--- src/rtl/seq_multiplier32_if.sv ---
`default_nettype none
// +--------------------------------------------------------------------------+
// | seq_multiplier32_if : start/busy/done handshake and operand/result bus   |
// | Rev 1.0                                                                  |
// +--------------------------------------------------------------------------+
interface seq_multiplier32_if;
  logic        start;
  logic [31:0] multiplicand;
  logic [31:0] multiplier;
  logic        busy;
  logic        done;
  logic [63:0] product;

  modport master (
    output start, multiplicand, multiplier,
    input  busy, done, product
  );

  modport slave (
    input  start, multiplicand, multiplier,
    output busy, done, product
  );
endinterface
`default_nettype wire

--- src/rtl/seq_multiplier32.sv ---
`default_nettype none
// +--------------------------------------------------------------------------+
// | seq_multiplier32 : 32x32->64 unsigned shift-and-add multiplier, 32 iters |
// | Rev 1.0                                                                  |
// +--------------------------------------------------------------------------+
module adder32 (
  input  logic [31:0] operand1,
  input  logic [31:0] operand2,
  input  logic        carry_in,
  output logic [31:0] sum,
  output logic        cout
);
  logic [8:0] part;
  logic       carry;

  // Four 8-bit ripple stages, carry chained through a local variable.
  always_comb begin
    sum   = '0;
    part  = '0;
    carry = carry_in;
    for (int i = 0; i < 4; i++) begin
      part           = {1'b0, operand1[8*i +: 8]} + {1'b0, operand2[8*i +: 8]} + {8'b0, carry};
      sum[8*i +: 8]  = part[7:0];
      carry          = part[8];
    end
    cout = carry;
  end
endmodule

module seq_multiplier32 (
  input  logic               clk,
  input  logic               rst,
  seq_multiplier32_if.slave  bus
);
  typedef enum logic [1:0] {
    IDLE = 2'd0,
    RUN  = 2'd1,
    DONE = 2'd2
  } state_t;

  localparam logic [5:0] LAST_ITER = 6'd31;

  state_t      state;
  state_t      next_state;
  logic [31:0] mcand;
  logic [64:0] acc;
  logic [64:0] acc_next;
  logic [5:0]  cnt;
  logic [63:0] product_q;
  logic [31:0] add_sum;
  logic        add_cout;
  logic        accept;
  logic        busy;
  logic        done;

  adder32 u_adder (
    .operand1 (acc[63:32]),
    .operand2 (mcand),
    .carry_in (1'b0),
    .sum      (add_sum),
    .cout     (add_cout)
  );

  // Carry is kept as bit 64 ahead of the shift so no partial-product bit is lost.
  always_comb begin
    if (acc[0])
      acc_next = {add_cout, add_sum, acc[31:0]} >> 1;
    else
      acc_next = {1'b0, acc[63:0]} >> 1;
  end

  always_ff @(posedge clk or posedge rst) begin
    if (rst)
      state <= IDLE;
    else
      state <= next_state;
  end

  always_comb begin
    next_state = state;
    accept     = 1'b0;
    busy       = 1'b0;
    done       = 1'b0;
    case (state)
      IDLE: begin
        accept = bus.start;
        if (bus.start)
          next_state = RUN;
      end
      RUN: begin
        busy = 1'b1;
        if (cnt == LAST_ITER)
          next_state = DONE;
      end
      DONE: begin
        done   = 1'b1;
        accept = bus.start;
        next_state = bus.start ? RUN : IDLE;
      end
      default: next_state = IDLE;
    endcase
  end

  always_ff @(posedge clk or posedge rst) begin
    if (rst) begin
      mcand     <= '0;
      acc       <= '0;
      cnt       <= '0;
      product_q <= '0;
    end else if (accept) begin
      mcand <= bus.multiplicand;
      acc   <= {33'b0, bus.multiplier};
      cnt   <= '0;
    end else if (state == RUN) begin
      acc <= acc_next;
      cnt <= cnt + 6'd1;
      if (cnt == LAST_ITER)
        product_q <= acc_next[63:0];
    end
  end

  assign bus.busy    = busy;
  assign bus.done    = done;
  assign bus.product = product_q;
endmodule
`default_nettype wire

--- src/flat_wrapper.sv ---
// flat-port wrapper written by rule: the top's interface ports become plain ports
module seq_multiplier32_flat 
  (clk, rst, bus_start, bus_multiplicand, bus_multiplier, bus_busy, bus_done, bus_product);
  seq_multiplier32_if bus_i ();
  input  logic clk;
  input  logic rst;
  input wire logic [$bits(bus_i.start)-1:0] bus_start;
  input wire logic [$bits(bus_i.multiplicand)-1:0] bus_multiplicand;
  input wire logic [$bits(bus_i.multiplier)-1:0] bus_multiplier;
  output wire logic [$bits(bus_i.busy)-1:0] bus_busy;
  output wire logic [$bits(bus_i.done)-1:0] bus_done;
  output wire logic [$bits(bus_i.product)-1:0] bus_product;
  assign bus_i.start = bus_start;
  assign bus_i.multiplicand = bus_multiplicand;
  assign bus_i.multiplier = bus_multiplier;
  assign bus_busy = bus_i.busy;
  assign bus_done = bus_i.done;
  assign bus_product = bus_i.product;
  seq_multiplier32 u_core (.clk(clk), .rst(rst), .bus(bus_i));
endmodule
--- config.mk ---
export PLATFORM = asap7
export DESIGN_NAME = seq_multiplier32_flat
export DESIGN_NICKNAME = d
export VERILOG_FILES = /design/src/rtl/seq_multiplier32_if.sv /design/src/rtl/seq_multiplier32.sv /design/src/flat_wrapper.sv
export SDC_FILE = /design/constraint.sdc
export NUM_CORES = 1
export LEC_CHECK = 0
export ABC_AREA = 1
export ABC_CLOCK_PERIOD_IN_PS = 1740
export BUFFER_PORTS_ARGS = -buffer_cell BUFx3_ASAP7_75t_R
export CELL_PAD_IN_SITES_DETAIL_PLACEMENT = 0
export CELL_PAD_IN_SITES_GLOBAL_PLACEMENT = 1
export CORE_ASPECT_RATIO = 0.8
export CORE_UTILIZATION = 39
export CORNER = WC
export DETAILED_ROUTE_END_ITERATION = 7
export GPL_ROUTABILITY_DRIVEN = 0
export PLACE_DENSITY_LB_ADDON = 0.1
export SETUP_SLACK_MARGIN = 2.0
export SLEW_MARGIN = 20
export SYNTH_ARGS = -nofsm -noshare
export SYNTH_HDL_FRONTEND = slang
export SYNTH_HIERARCHICAL = 1
export SYNTH_MINIMUM_KEEP_SIZE = 0
export SYNTH_SLANG_ARGS = --single-unit
--- constraint.sdc ---
# times in ps, capacitances in fF
create_clock -name clk -period 1740 [get_ports clk]
set_input_delay 174 -clock clk [delete_from_list [all_inputs] [get_ports clk]]
set_output_delay 174 -clock clk [all_outputs]
set_load 3 [all_outputs]
# Word level (Yosys, flattened, before mapping)
# Index checks and enable logic that the tools add are counted.
# totals
reg_bits	168
input_bits	67
out_inout_bits	66
wordCells	36
# classes
add_sub_neg	8
n_eq_ne	5
n_mux	12
bitwise	1
reduce_logical	5
# ops
op	count
64-bit 2-to-1 mux	3
8-bit by 8-bit adder with 9-bit output	4
9-bit by 1-bit adder with 9-bit output	3
6-bit 2-to-1 mux	2
6-bit by 1-bit adder with 6-bit output (second input constant)	1
6-bit by 5-bit equality test with 1-bit output (second input constant)	1
2-bit case mux with 3 select lines	1
1-bit 2-to-1 mux	4
2-bit 2-to-1 mux	2
2-bit != test (second input constant)	2
3-bit AND reduction	1
2-bit by 1-bit equality test with 1-bit output (second input constant)	1
2-bit equality test (second input constant)	1
2-bit logical NOT	1
2-bit AND reduction	1
2-bit nonzero test	1
2-bit OR reduction	1
1-bit NOT	1

# Longest topological paths before layout
# Gate-level depths: netlist (run 1).
# depth
word_depth	7
depth_mapped	36
ltp_nobuf	36

# Hierarchy
# Netlist (run 1), hierarchy kept.
# modules_own_cells
module	n_inst	cells_per_inst	area_per_inst_um2	seq_area_each_um2
seq_multiplier32	1	851	133.436	63.685
adder32	1	207	21.739	0.000

# Worst setup path after synthesis (run 1)
# OpenSTA, ideal clock, no wires.
# synth_timing
path_type	reg-to-reg
startpoint	register u_core.acc[32]
endpoint	register u_core.product_q[61] (netlist: u_core/bus.product[61])
setup_time_ps	36.5
t_arrival_ps	1237.8
required_time_ps	1703.5
slack_ps	465.8
stages_incl_launch_ff	36
path_buffers	0
period_less_slack_ps	1274.2
cell_sequence	DFFASRHQNx1 -> INVx1 -> FAx1 -> INVx1 -> FAx1 -> INVx2 -> AO21x1 -> AO21x1 -> AOI21x1 -> OAI21x1 -> FAx1 -> INVx1 -> FAx1 -> INVx2 -> AO21x1 -> AO21x1 -> AOI21x1 -> OAI21x1 -> FAx1 -> INVx1 -> FAx1 -> INVx2 -> AO21x1 -> AO21x1 -> AOI21x1 -> OAI21x1 -> FAx1 -> INVx4 -> FAx1 -> NOR2x1 -> OAI21x1 -> OAI21x1 -> XOR2x2 -> OA21x2 -> NAND3x1 -> NAND2x1
# synth_via
elab_chain_cells	5
# synth_lines
item	line	text
from (decl)	seq_multiplier32.sv:46	logic [64:0] acc;
from (signal assigned)	seq_multiplier32.sv:112	acc <= {33'b0, bus.multiplier};
from (signal assigned)	seq_multiplier32.sv:115	acc <= acc_next;
8-bit by 8-bit adder with 9-bit output	seq_multiplier32.sv:22	part = {1'b0, operand1[8*i +: 8]} + {1'b0, operand2[8*i +: 8]} + {8'b0, carry};
9-bit by 1-bit adder with 9-bit output (3 in a row)	seq_multiplier32.sv:22	
named net u_core.add_sum[30]	seq_multiplier32.sv:50	logic [31:0] add_sum;
64-bit 2-to-1 mux	seq_multiplier32.sv:66	if (acc[0])
to (signal assigned)	seq_multiplier32.sv:118	product_q <= acc_next[63:0];
to (decl)	seq_multiplier32.sv:49	logic [63:0] product_q;
# The timed path passes the listed nets, and every way through them passes these cells.
# A chain may end at the register's enable or synchronous reset.

# Final worst setup path (run 1)
# Same ends and word-level chain as after synthesis.

==> flow_summary.json, run 1 <==
{
  "cp-start-kind": "flop",
  "clock_path_buffers": 2,
  "cts-root-buf": "BUFx8",
  "worst_pin_slew_ps": 232.9,
  "syn_to_final_growth_pct": 16.30,
  "routed-wl-m3_um": 1398,
  "synth_common_cells": "168 x DFFASRHQNx1, 151 x INVx1, 113 x OAI21x1",
  "clkTransAtPathRegs_ps": 19,
  "p_leak_nw": 1701,
  "io_pins": 133,
  "critical_path_class": "flop to flop",
  "core-area_um2": 390.5,
  "status": "completed",
  "cts_resized": 0,
  "die_w_um": 24.30,
  "vias": 9688,
  "row_count": 65,
  "avgRoutedWirePerCell_um": 2.055,
  "grtUsageTotal_pct": 7.944,
  "grt_pass1_wl_um": 4790,
  "max_cap_viol_count": 0,
  "insertion_delay_ps": 116,
  "hold_buffers": 0,
  "worstPathMaxFanout": 3,
  "holdWs_ps": 80.80,
  "port_buffers": 132,
  "cts_tree": "built",
  "dpl.hpwl_um": 2080,
  "fillerInstances": 2038,
  "ys_types": 37,
  "finalSetupTns_ps": 0,
  "drc": 0,
  "netlist.area_leader.share_pct": 41.04,
  "stdcell_area_um2": 180.5,
  "fin_nets": 1408,
  "cp_slowest_cell": "DFFASRHQNx1",
  "crit_required_ps": 1819,
  "firstDrtPassIters": 3,
  "cp_common_cell": "FAx1",
  "cpPeakStageDelay_ps": 90,
  "slew_viol_final": 0,
  "totalWireLength_um": 3025,
  "post-route-min-period_ps": 1349,
  "synth_cells": 1058,
  "top_usage_layer": "M2",
  "yosysWarnings": 34,
  "use_m2_pct": 19.72,
  "m3_usage_pct": 14.84,
  "hold_path_class": "flop to flop",
  "drt-m2-wl_um": 1373,
  "max_freq_ghz": 0.7412,
  "synth_most_common_cell": "DFFASRHQNx1",
  "final.period_utilization_pct": 77.54,
  "cts.sinks": 168,
  "hold_viol_final": 0,
  "slew_headroom_pct": 27.22,
  "synth_ff_type": "DFFASRHQNx1",
  "htree_levels": 4,
  "ir_worst_vdd_uv": 1013,
  "ys_ff_latch": 168,
  "grt_use_m4_pct": 2.447,
  "die_area_um2": 482.2,
  "grt_max_degree": 71,
  "grt_pass1_vias": 9093,
  "worstSetupEndpointType": "flop",
  "drt_iter0_drc": 150,
  "rsz0062_at_grt": "false",
  "initial_core_util_pct": 39.74,
  "dieHeight_um": 19.84,
  "syn_area_per_cell_um2": 0.1467,
  "wl_m4_um": 152,
  "synth_area_um2": 155.2,
  "cts_buffers": 17,
  "ant_nets": 0,
  "yosysSeqAreaShare_pct": 41.04,
  "skew_ps": 8.718,
  "gr-total-overflow": 0,
  "power_density_nw_per_um2": 3826,
  "synthTopCellsByArea": "DFFASRHQNx1 41%, OAI21x1 8.5%, NAND3x1 6.8%",
  "placed_cell_area_um2": 172.7,
  "vias_per_cell": 6.582,
  "path_delay_family": "compound AO/OA/AOI/OAI gates",
  "postCtsSetupBuffers": 0,
  "cp.buffers_inverters": 8,
  "diodes": 0,
  "yosys.area.top_type": "DFFASRHQNx1",
  "layout-drive-gt1-share_pct": 32.79,
  "worstPathArrival_ps": 1428,
  "setup_violations": 0,
  "async_flop_share_pct": 100.0
}
## per-layer routing
layer,part of all wire (%),vias to the layer above
M7,0,-
M6,0,0
M5,3.3,0
M4,5.0,114
M3,46,315
M2,45,5571
M1,-,3688
## metrics by stage
stage | total power [mW] | cells | worst slack [ps] | utilization (%)
2_1_floorplan | 0.5378 | 1225 | 465.8 | -
3_3_place_gp | 0.5918 | 1439 | 397.5 | 44.24
3_5_place_dp | 0.5923 | 1439 | 385.6 | 44.24
4_1_cts | 0.6961 | 1470 | 377.1 | 46.09
5_1_grt | 0.7213 | 1472 | 321.8 | 46.22
6_report | 0.6904 | 1472 | 390.9 | 46.22
## kinds of logic (layout without fill, tap and decap cells)
kind of cell             after synthesis  count (layout)  synth area share, %
buffers and inverters                286             403                11.22
XOR/XNOR                              29              29                3.063
AO/OA/AOI/OAI                        274             274                20.69
adder cells (fa/ha/maj)               17              17                1.954
other                                  2             169              0.05638
AND/OR/NAND/NOR                      282             282                21.98
flip-flops                           168             168                41.04
## flip-flops by register name, indices dropped and copies added, names as in the netlist
signal	flops
u_core/cnt	6
u_core/state	2
u_core/mcand	32
u_core/bus.product	64
u_core/acc	64
## layout make-up
class / count / area [µm²] / area share [%]
clock buffers: 26 / 6.838 / 3.789
clock inverters: 5 / 0.3791 / 0.2101
inverters: 225 / 11.10 / 6.148
multi-input cells: 602 / 73.99 / 41.00
flip-flops and latches: 168 / 63.69 / 35.29
well taps: 130 / 3.791 / 2.101
tie cells: 169 / 7.392 / 4.096
repair buffers: 147 / 13.30 / 7.368
## layout by cell type (no fill, tap or decap), types with 5 or more instances in the layout
cell type    Yosys  final
INVx1          151    150
INVx3            2      6
AND2x4           7      7
OA21x2          35     35
FAx1            11     11
AOI22x1         33     33
AND3x1          34     34
NOR2x2           7      7
DFFASRHQNx1    168    168
NAND3x1         66     66
NOR2x1          23     23
XOR2x1           5      5
AO22x2          30     30
AOI21x1         15     15
NAND2x1         63     63
BUFx8            0      7
AO21x1          44     44
XNOR2x2          5      5
INVx2           70     69
BUFx2           29      7
OAI21x1        113    113
MAJx2            6      6
TIEHIx1          1    168
NAND2x2         64     64
AND2x2          13     13
BUFx3           16    134
XOR2x2          17     17
BUFx16f          0     16
## power by group
group	internal, mW	total (mW)	switching, mW
logic	0.176	0.407	0.230
registers	0.156	0.181	0.0239
clock network	0.0655	0.103	0.0374
total	0.397	0.690	0.291
## path summary, 6_finish.rpt
| path | from | endpoint | slack, ps | depth (start not counted) |
|---|---|---|---|---|
| hold reg to reg | u_core/acc[16] | u_core/acc[16] | 81 | 1 |
| min in group asynchronous | rst | u_core/bus.product[13] | 94 | 2 |
| setup / recovery | u_core/acc[32] | u_core/bus.product[61] | 391 | 35 |
| setup reg to reg | u_core/acc[32] | u_core/bus.product[61] | 391 | 35 |
| hold / removal | u_core/acc[16] | u_core/acc[16] | 81 | 1 |
| max in group asynchronous | rst | u_core/acc[45] | 1285 | 4 |
No activity file was read; power rests on OpenSTA's default activity.
==> run 2, diff against run 1 <==
--- a/config.mk
+++ b/config.mk
@@ -6,7 +6,7 @@
 export NUM_CORES = 1
 export LEC_CHECK = 0
 export ABC_AREA = 1
-export ABC_CLOCK_PERIOD_IN_PS = 1740
+export ABC_CLOCK_PERIOD_IN_PS = 1080
 export BUFFER_PORTS_ARGS = -buffer_cell BUFx3_ASAP7_75t_R
 export CELL_PAD_IN_SITES_DETAIL_PLACEMENT = 0
 export CELL_PAD_IN_SITES_GLOBAL_PLACEMENT = 1
==> constraint.sdc (replaced) <==
# times in ps, capacitances in fF
create_clock -name clk -period 1080 [get_ports clk]
set_input_delay 108 -clock clk [delete_from_list [all_inputs] [get_ports clk]]
set_output_delay 108 -clock clk [all_outputs]
set_load 3 [all_outputs]
==> run 2 against run 1 <==
  * The flow now finishes with violations (setup timing)
  * Sequential power grew 61%
  * Worst hold slack worse by 65 ps
  * Global-route usage grew 0.13 points
  * Maximum frequency rose by 8.4%
  * Flip-flop and latch count unchanged
  * Wire length grew 1.7%
  * Critical path depth is the same
  * First-iteration DRC count rose by 39%
  * Total power rose by 68%
  * Largest cell class unchanged
  * Largest power group unchanged
==> flow_summary.json, run 2 (synthesis gave the netlist of run 1 again) <==
{
  "status": "finished, violations left",
  "violations": "setup timing",
  "drt-m2-wl_um": 1346,
  "dpl.hpwl_um": 2127,
  "worstPathMaxFanout": 2,
  "regArea_um2": 63.69,
  "endpoint": "u_core/bus.product[59]",
  "insertion_delay_ps": 118,
  "clkPwrFrac_pct": 14.2,
  "post-route-min-period_ps": 1245,
  "cts_tree": "built",
  "p_seq_share_pct": 25.1,
  "vias": 10018,
  "port_buffers": 132,
  "htree_levels": 4,
  "clock_path_buffers": 2,
  "max_freq_ghz": 0.8035,
  "critical_path_cell_count": 35,
  "placed_cell_area_um2": 176.3,
  "cp-start-kind": "flop",
  "slew_headroom_pct": 25.69,
  "path_delay_family": "compound AO/OA/AOI/OAI gates",
  "r2r-start": "u_core/acc[32]",
  "avgRoutedWirePerCell_um": 2.001,
  "rsz0062_at_grt": "true",
  "ant_nets": 0,
  "ir_worst_vdd_uv": 1614,
  "p_comb_share_pct": 60.7,
  "vias_per_cell": 6.518,
  "cts_buffers": 17,
  "holdWs_ps": 15.79,
  "cpPeakStageDelay_ps": 92,
  "top_layer": "M5",
  "crit_start": "u_core/acc[32]",
  "grt_pass1_wl_um": 4876,
  "p_leak_nw": 1801,
  "crit_required_ps": 1181,
  "final.period_utilization_pct": 115.2,
  "worstPathArrival_ps": 1346,
  "dieHeight_um": 19.84,
  "initial_core_util_pct": 39.74,
  "row_count": 65,
  "p_switching_uw": 479.9,
  "cp_slowest_cell": "DFFASRHQNx1",
  "routed-wl-m3_um": 1434,
  "drt_iter0_drc": 209,
  "grt_pass1_vias": 9381,
  "slew_viol_final": 0,
  "worst_pin_slew_ps": 237.8,
  "stdcell_area_um2": 186.1,
  "core-area_um2": 390.5,
  "cts-root-buf": "BUFx8",
  "grt_max_degree": 73,
  "multi_input_area_um2": 73.99,
  "cp.buffers_inverters": 9,
  "intPower_uw": 675.5,
  "critical_path_class": "flop to flop",
  "regToRegSetupSlack_ps": -165,
  "fin_ws_ps": -164.5,
  "skew_ps": 9.887,
  "cts.sinks": 168,
  "fillerInstances": 2099,
  "fin_nets": 1472,
  "p_sw_share_pct": 41.47,
  "hold_viol_final": 0,
  "power_density_nw_per_um2": 6217,
  "final_cell_mix": "168 x DFFASRHQNx1, 168 x TIEHIx1, 148 x INVx1",
  "rr_worst_depth": 35,
  "cp_common_cell": "FAx1",
  "r2r_end": "u_core/bus.product[59]",
  "post-place-ws_ps": -206.5,
  "hold_path_class": "input port to flop",
  "clkTransAtPathRegs_ps": 20,
  "firstDrtPassIters": 3,
  "totalWireLength_um": 3075,
  "layout-drive-gt1-share_pct": 36.03,
  "grtUsageTotal_pct": 8.075,
  "max_cap_viol_count": 0,
  "worstSetupEndpointType": "flop",
  "die_w_um": 24.30,
  "drc": 0,
  "gr-total-overflow": 0,
  "setup_violations": 22,
  "syn_to_final_growth_pct": 19.96,
  "die_area_um2": 482.2,
  "diodes": 0,
  "io_pins": 133,
  "wl_m4_um": 176
}
==> run 2: cell count changes in the layout (fill, tap and decap cells not counted), sizes merged <==
cell	change
BUF	+65
==> run 2: per-layer routing <==
metal  vias up  track usage [%]
M1        3817                -
M2        5710            19.61
M3         372            15.18
M4         119            2.552
M5           0            2.416
M6           0                0
M7           -                0
==> run 2: what timing repair did <==
item,in CTS,in global routing
resized for setup,5,2
pin swaps,23,18
setup endpoints to repair,22,26
hold buffers,0,0
endpoints found under the hold margin,0,0
setup buffers,4,6
==> run 2: worst min path at each step <==
stage / start / end / slack, ps / depth (start not counted)
5_1_grt: bus_multiplier[5] / u_core/acc[5] / 10 / 3
2_1_floorplan: u_core/cnt[5] / u_core/cnt[5] / 79 / 1
4_1_cts: bus_multiplier[1] / u_core/acc[1] / 10 / 3
3_3_place_gp: u_core/acc[7] / u_core/acc[7] / 81 / 1
6_report: bus_multiplier[1] / u_core/acc[1] / 16 / 3
3_5_place_dp: u_core/acc[18] / u_core/acc[18] / 82 / 1
==> run 2: power groups by stage <==
stage / registers, mW / logic, mW / clock network, mW
final: 0.291 / 0.703 / 0.164
after global routing: 0.295 / 0.744 / 0.172
after CTS: 0.291 / 0.696 / 0.167
after detailed placement: 0.293 / 0.689 / 0
after global placement: 0.293 / 0.687 / 0
after floorplan: 0.292 / 0.575 / 0
==> run 2: layout make-up <==
cell class	count	area share (%)
clock inverters	5	0.2036
clock buffers	27	3.619
inverters	225	5.976
tie cells	169	3.971
flip-flops and latches	168	34.21
repair buffers	211	10.23
multi-input cells	602	39.75
well taps	130	2.036
==> run 2: worst min-delay path, cell delays in order <==
cell	delay (ps)
BUFx3	22
AOI22x1	14
OAI21x1	11
==> run 2: stage by stage <==
stage	setup TNS [ps]	util (%)	instances	total power, mW
2_1_floorplan	-2188	-	1225	0.8665
3_3_place_gp	-2591	45.08	1484	0.9799
4_1_cts	-2752	47.07	1522	1.153
3_5_place_dp	-2722	45.15	1486	0.9819
5_1_grt	-3695	47.67	1537	1.211
6_report	-2203	47.67	1537	1.157
==> run 3, diff against run 2 <==
--- a/config.mk
+++ b/config.mk
@@ -6,7 +6,7 @@
 export NUM_CORES = 1
 export LEC_CHECK = 0
 export ABC_AREA = 1
-export ABC_CLOCK_PERIOD_IN_PS = 1080
+export ABC_CLOCK_PERIOD_IN_PS = 1090
 export BUFFER_PORTS_ARGS = -buffer_cell BUFx3_ASAP7_75t_R
 export CELL_PAD_IN_SITES_DETAIL_PLACEMENT = 0
 export CELL_PAD_IN_SITES_GLOBAL_PLACEMENT = 1
==> constraint.sdc (replaced) <==
# times in ps, capacitances in fF
create_clock -name clk -period 1090 [get_ports clk]
set_input_delay 109 -clock clk [delete_from_list [all_inputs] [get_ports clk]]
set_output_delay 109 -clock clk [all_outputs]
set_load 3 [all_outputs]
==> run 3 against run 2 <==
  * The run still ends with setup timing unresolved
  * Flip-flop and latch count is the same
  * Cell area shrank 0.18%
  * Combinational power is 1% lower
  * Clock skew shrank 0.74 ps
  * Highest routed layer unchanged
==> flow_summary.json, run 3 (synthesis gave the netlist of run 1 again) <==
{
  "vias_per_cell": 6.471,
  "final_cell_mix": "168 x DFFASRHQNx1, 168 x TIEHIx1, 148 x INVx1",
  "p_leak_nw": 1789,
  "avgRoutedWirePerCell_um": 2.015,
  "dieHeight_um": 19.84,
  "grtUsageTotal_pct": 8.107,
  "grt_pass1_wl_um": 4917,
  "initial_core_util_pct": 39.74,
  "grt_max_degree": 67,
  "cts_buffers": 17,
  "post-route-min-period_ps": 1244,
  "die_w_um": 24.30,
  "multi_input_area_um2": 73.99,
  "max_cap_viol_count": 0,
  "slew_headroom_pct": 20.35,
  "p_total_mw": 1.148,
  "cts.sinks": 168,
  "drt_iter0_drc": 143,
  "grt_pass1_vias": 9582,
  "worst_pin_slew_ps": 254.9,
  "port_buffers": 132,
  "gr-total-overflow": 0,
  "critical_path_class": "flop to flop",
  "rsz0062_at_grt": "true",
  "hold_viol_final": 0,
  "post-place-cells": 1485,
  "row_count": 65,
  "violations": "setup timing",
  "drc": 0,
  "worstPathArrival_ps": 1323,
  "dpl.hpwl_um": 2122,
  "diodes": 0,
  "layout-drive-gt1-share_pct": 35.90,
  "layout.cells.non_filler": 1534,
  "insertion_delay_ps": 117,
  "vias": 9927,
  "fin_ws_ps": -153.5,
  "routed-wl-m3_um": 1470,
  "hold_path_class": "input port to flop",
  "stdcell_area_um2": 185.8,
  "worstSetupEndpointType": "flop",
  "drt-m2-wl_um": 1342,
  "cpPeakStageDelay_ps": 91,
  "placed_cell_area_um2": 176.2,
  "finalSetupTns_ps": -2343,
  "status": "finished, violations left",
  "regArea_um2": 63.69,
  "cp_slowest_cell": "DFFASRHQNx1",
  "io_pins": 133,
  "cts-root-buf": "BUFx8",
  "ir_worst_vdd_uv": 1637,
  "power_density_nw_per_um2": 6180,
  "max_freq_ghz": 0.8042,
  "crit_required_ps": 1169,
  "cp-start-kind": "flop",
  "setup_violations": 23,
  "slew_viol_final": 0,
  "regToRegSetupSlack_ps": -154,
  "cp.buffers_inverters": 8,
  "syn_to_final_growth_pct": 19.74,
  "clkTransAtPathRegs_ps": 20,
  "fillerInstances": 2122,
  "htree_levels": 4,
  "skew_ps": 9.151,
  "totalWireLength_um": 3091,
  "die_area_um2": 482.2,
  "path_delay_family": "compound AO/OA/AOI/OAI gates",
  "fin_nets": 1469,
  "final.period_utilization_pct": 114.1,
  "wl_m4_um": 164,
  "core-area_um2": 390.5,
  "cp_common_cell": "FAx1",
  "ant_nets": 0,
  "cts_tree": "built",
  "worstPathMaxFanout": 2,
  "firstDrtPassIters": 4,
  "clock_path_buffers": 2
}
[run 3: cell types whose count changed in the layout (fill, tap and decap cells not counted), moves of 2 or more]
cell,change
BUFx3,+5
BUFx2,-3
BUFx16f,+2
BUFx12f,-2
[run 3: report_power, final]
| group | switching [mW] | internal (mW) |
|---|---|---|
| clock | 0.0595 | 0.107 |
| combinational | 0.377 | 0.314 |
| sequential | 0.0382 | 0.250 |
[run 3: cell type report]
type,count,share of cell area [%]
Clock inverter,4,0.1569
Timing Repair Buffer,208,9.934
Clock buffer,28,3.806
Sequential cell,168,34.27
Tie cell,169,3.978
Tap cell,130,2.040
Inverter,225,5.987
Multi-Input combinational cell,602,39.82
[run 3: worst paths after layout]
kind | startpoint | end | depth (start not counted)
worst min register to register | u_core/acc[14] | u_core/acc[14] | 1
worst max-delay path | u_core/acc[32] | u_core/bus.product[61] | 35
worst max register to register | u_core/acc[32] | u_core/bus.product[61] | 35
worst min-delay path | bus_multiplier[3] | u_core/acc[3] | 3
max in group asynchronous | rst | u_core/mcand[12] | 4
min in group asynchronous | rst | u_core/bus.product[10] | 3
[run 3: timing repair]
item	CTS	global route
endpoints found under the setup margin	20	28
pin swaps	20	11
gates cloned	0	0
setup buffers	5	6
hold buffers	0	1
resized for setup	6	2
endpoints found under the hold margin	0	7
[run 3: through the flow]
step / utilization [%] / hold slack [ps] / setup WS [ps]
global route: 47.59 / 11.97 / -217.8
global placement: 45.12 / 80.77 / -181.7
finish: 47.59 / 17.53 / -153.5
CTS: 47.12 / 12.44 / -180.1
floorplan: - / 78.52 / -179.4
detailed placement: 45.12 / 81.84 / -181.5
[run 3: worst register-to-register path: cells and delay by family, from the launching register on]
family / cells / stage delay (ps)
buf+inv: 8 / 232
flops: 1 / 91
xor+xnor: 1 / 51
compound gates: 15 / 412
fa+ha+maj: 8 / 347
simple gates: 3 / 73
[run 3: routing by layer]
layer,GRT usage [%],vias up,part of all wire (%)
M7,0,-,0
M6,0,0,0
M5,2.194,0,3.7
M4,2.423,117,5.3
M3,15.76,333,48
M2,19.39,5665,43
M1,-,3812,-
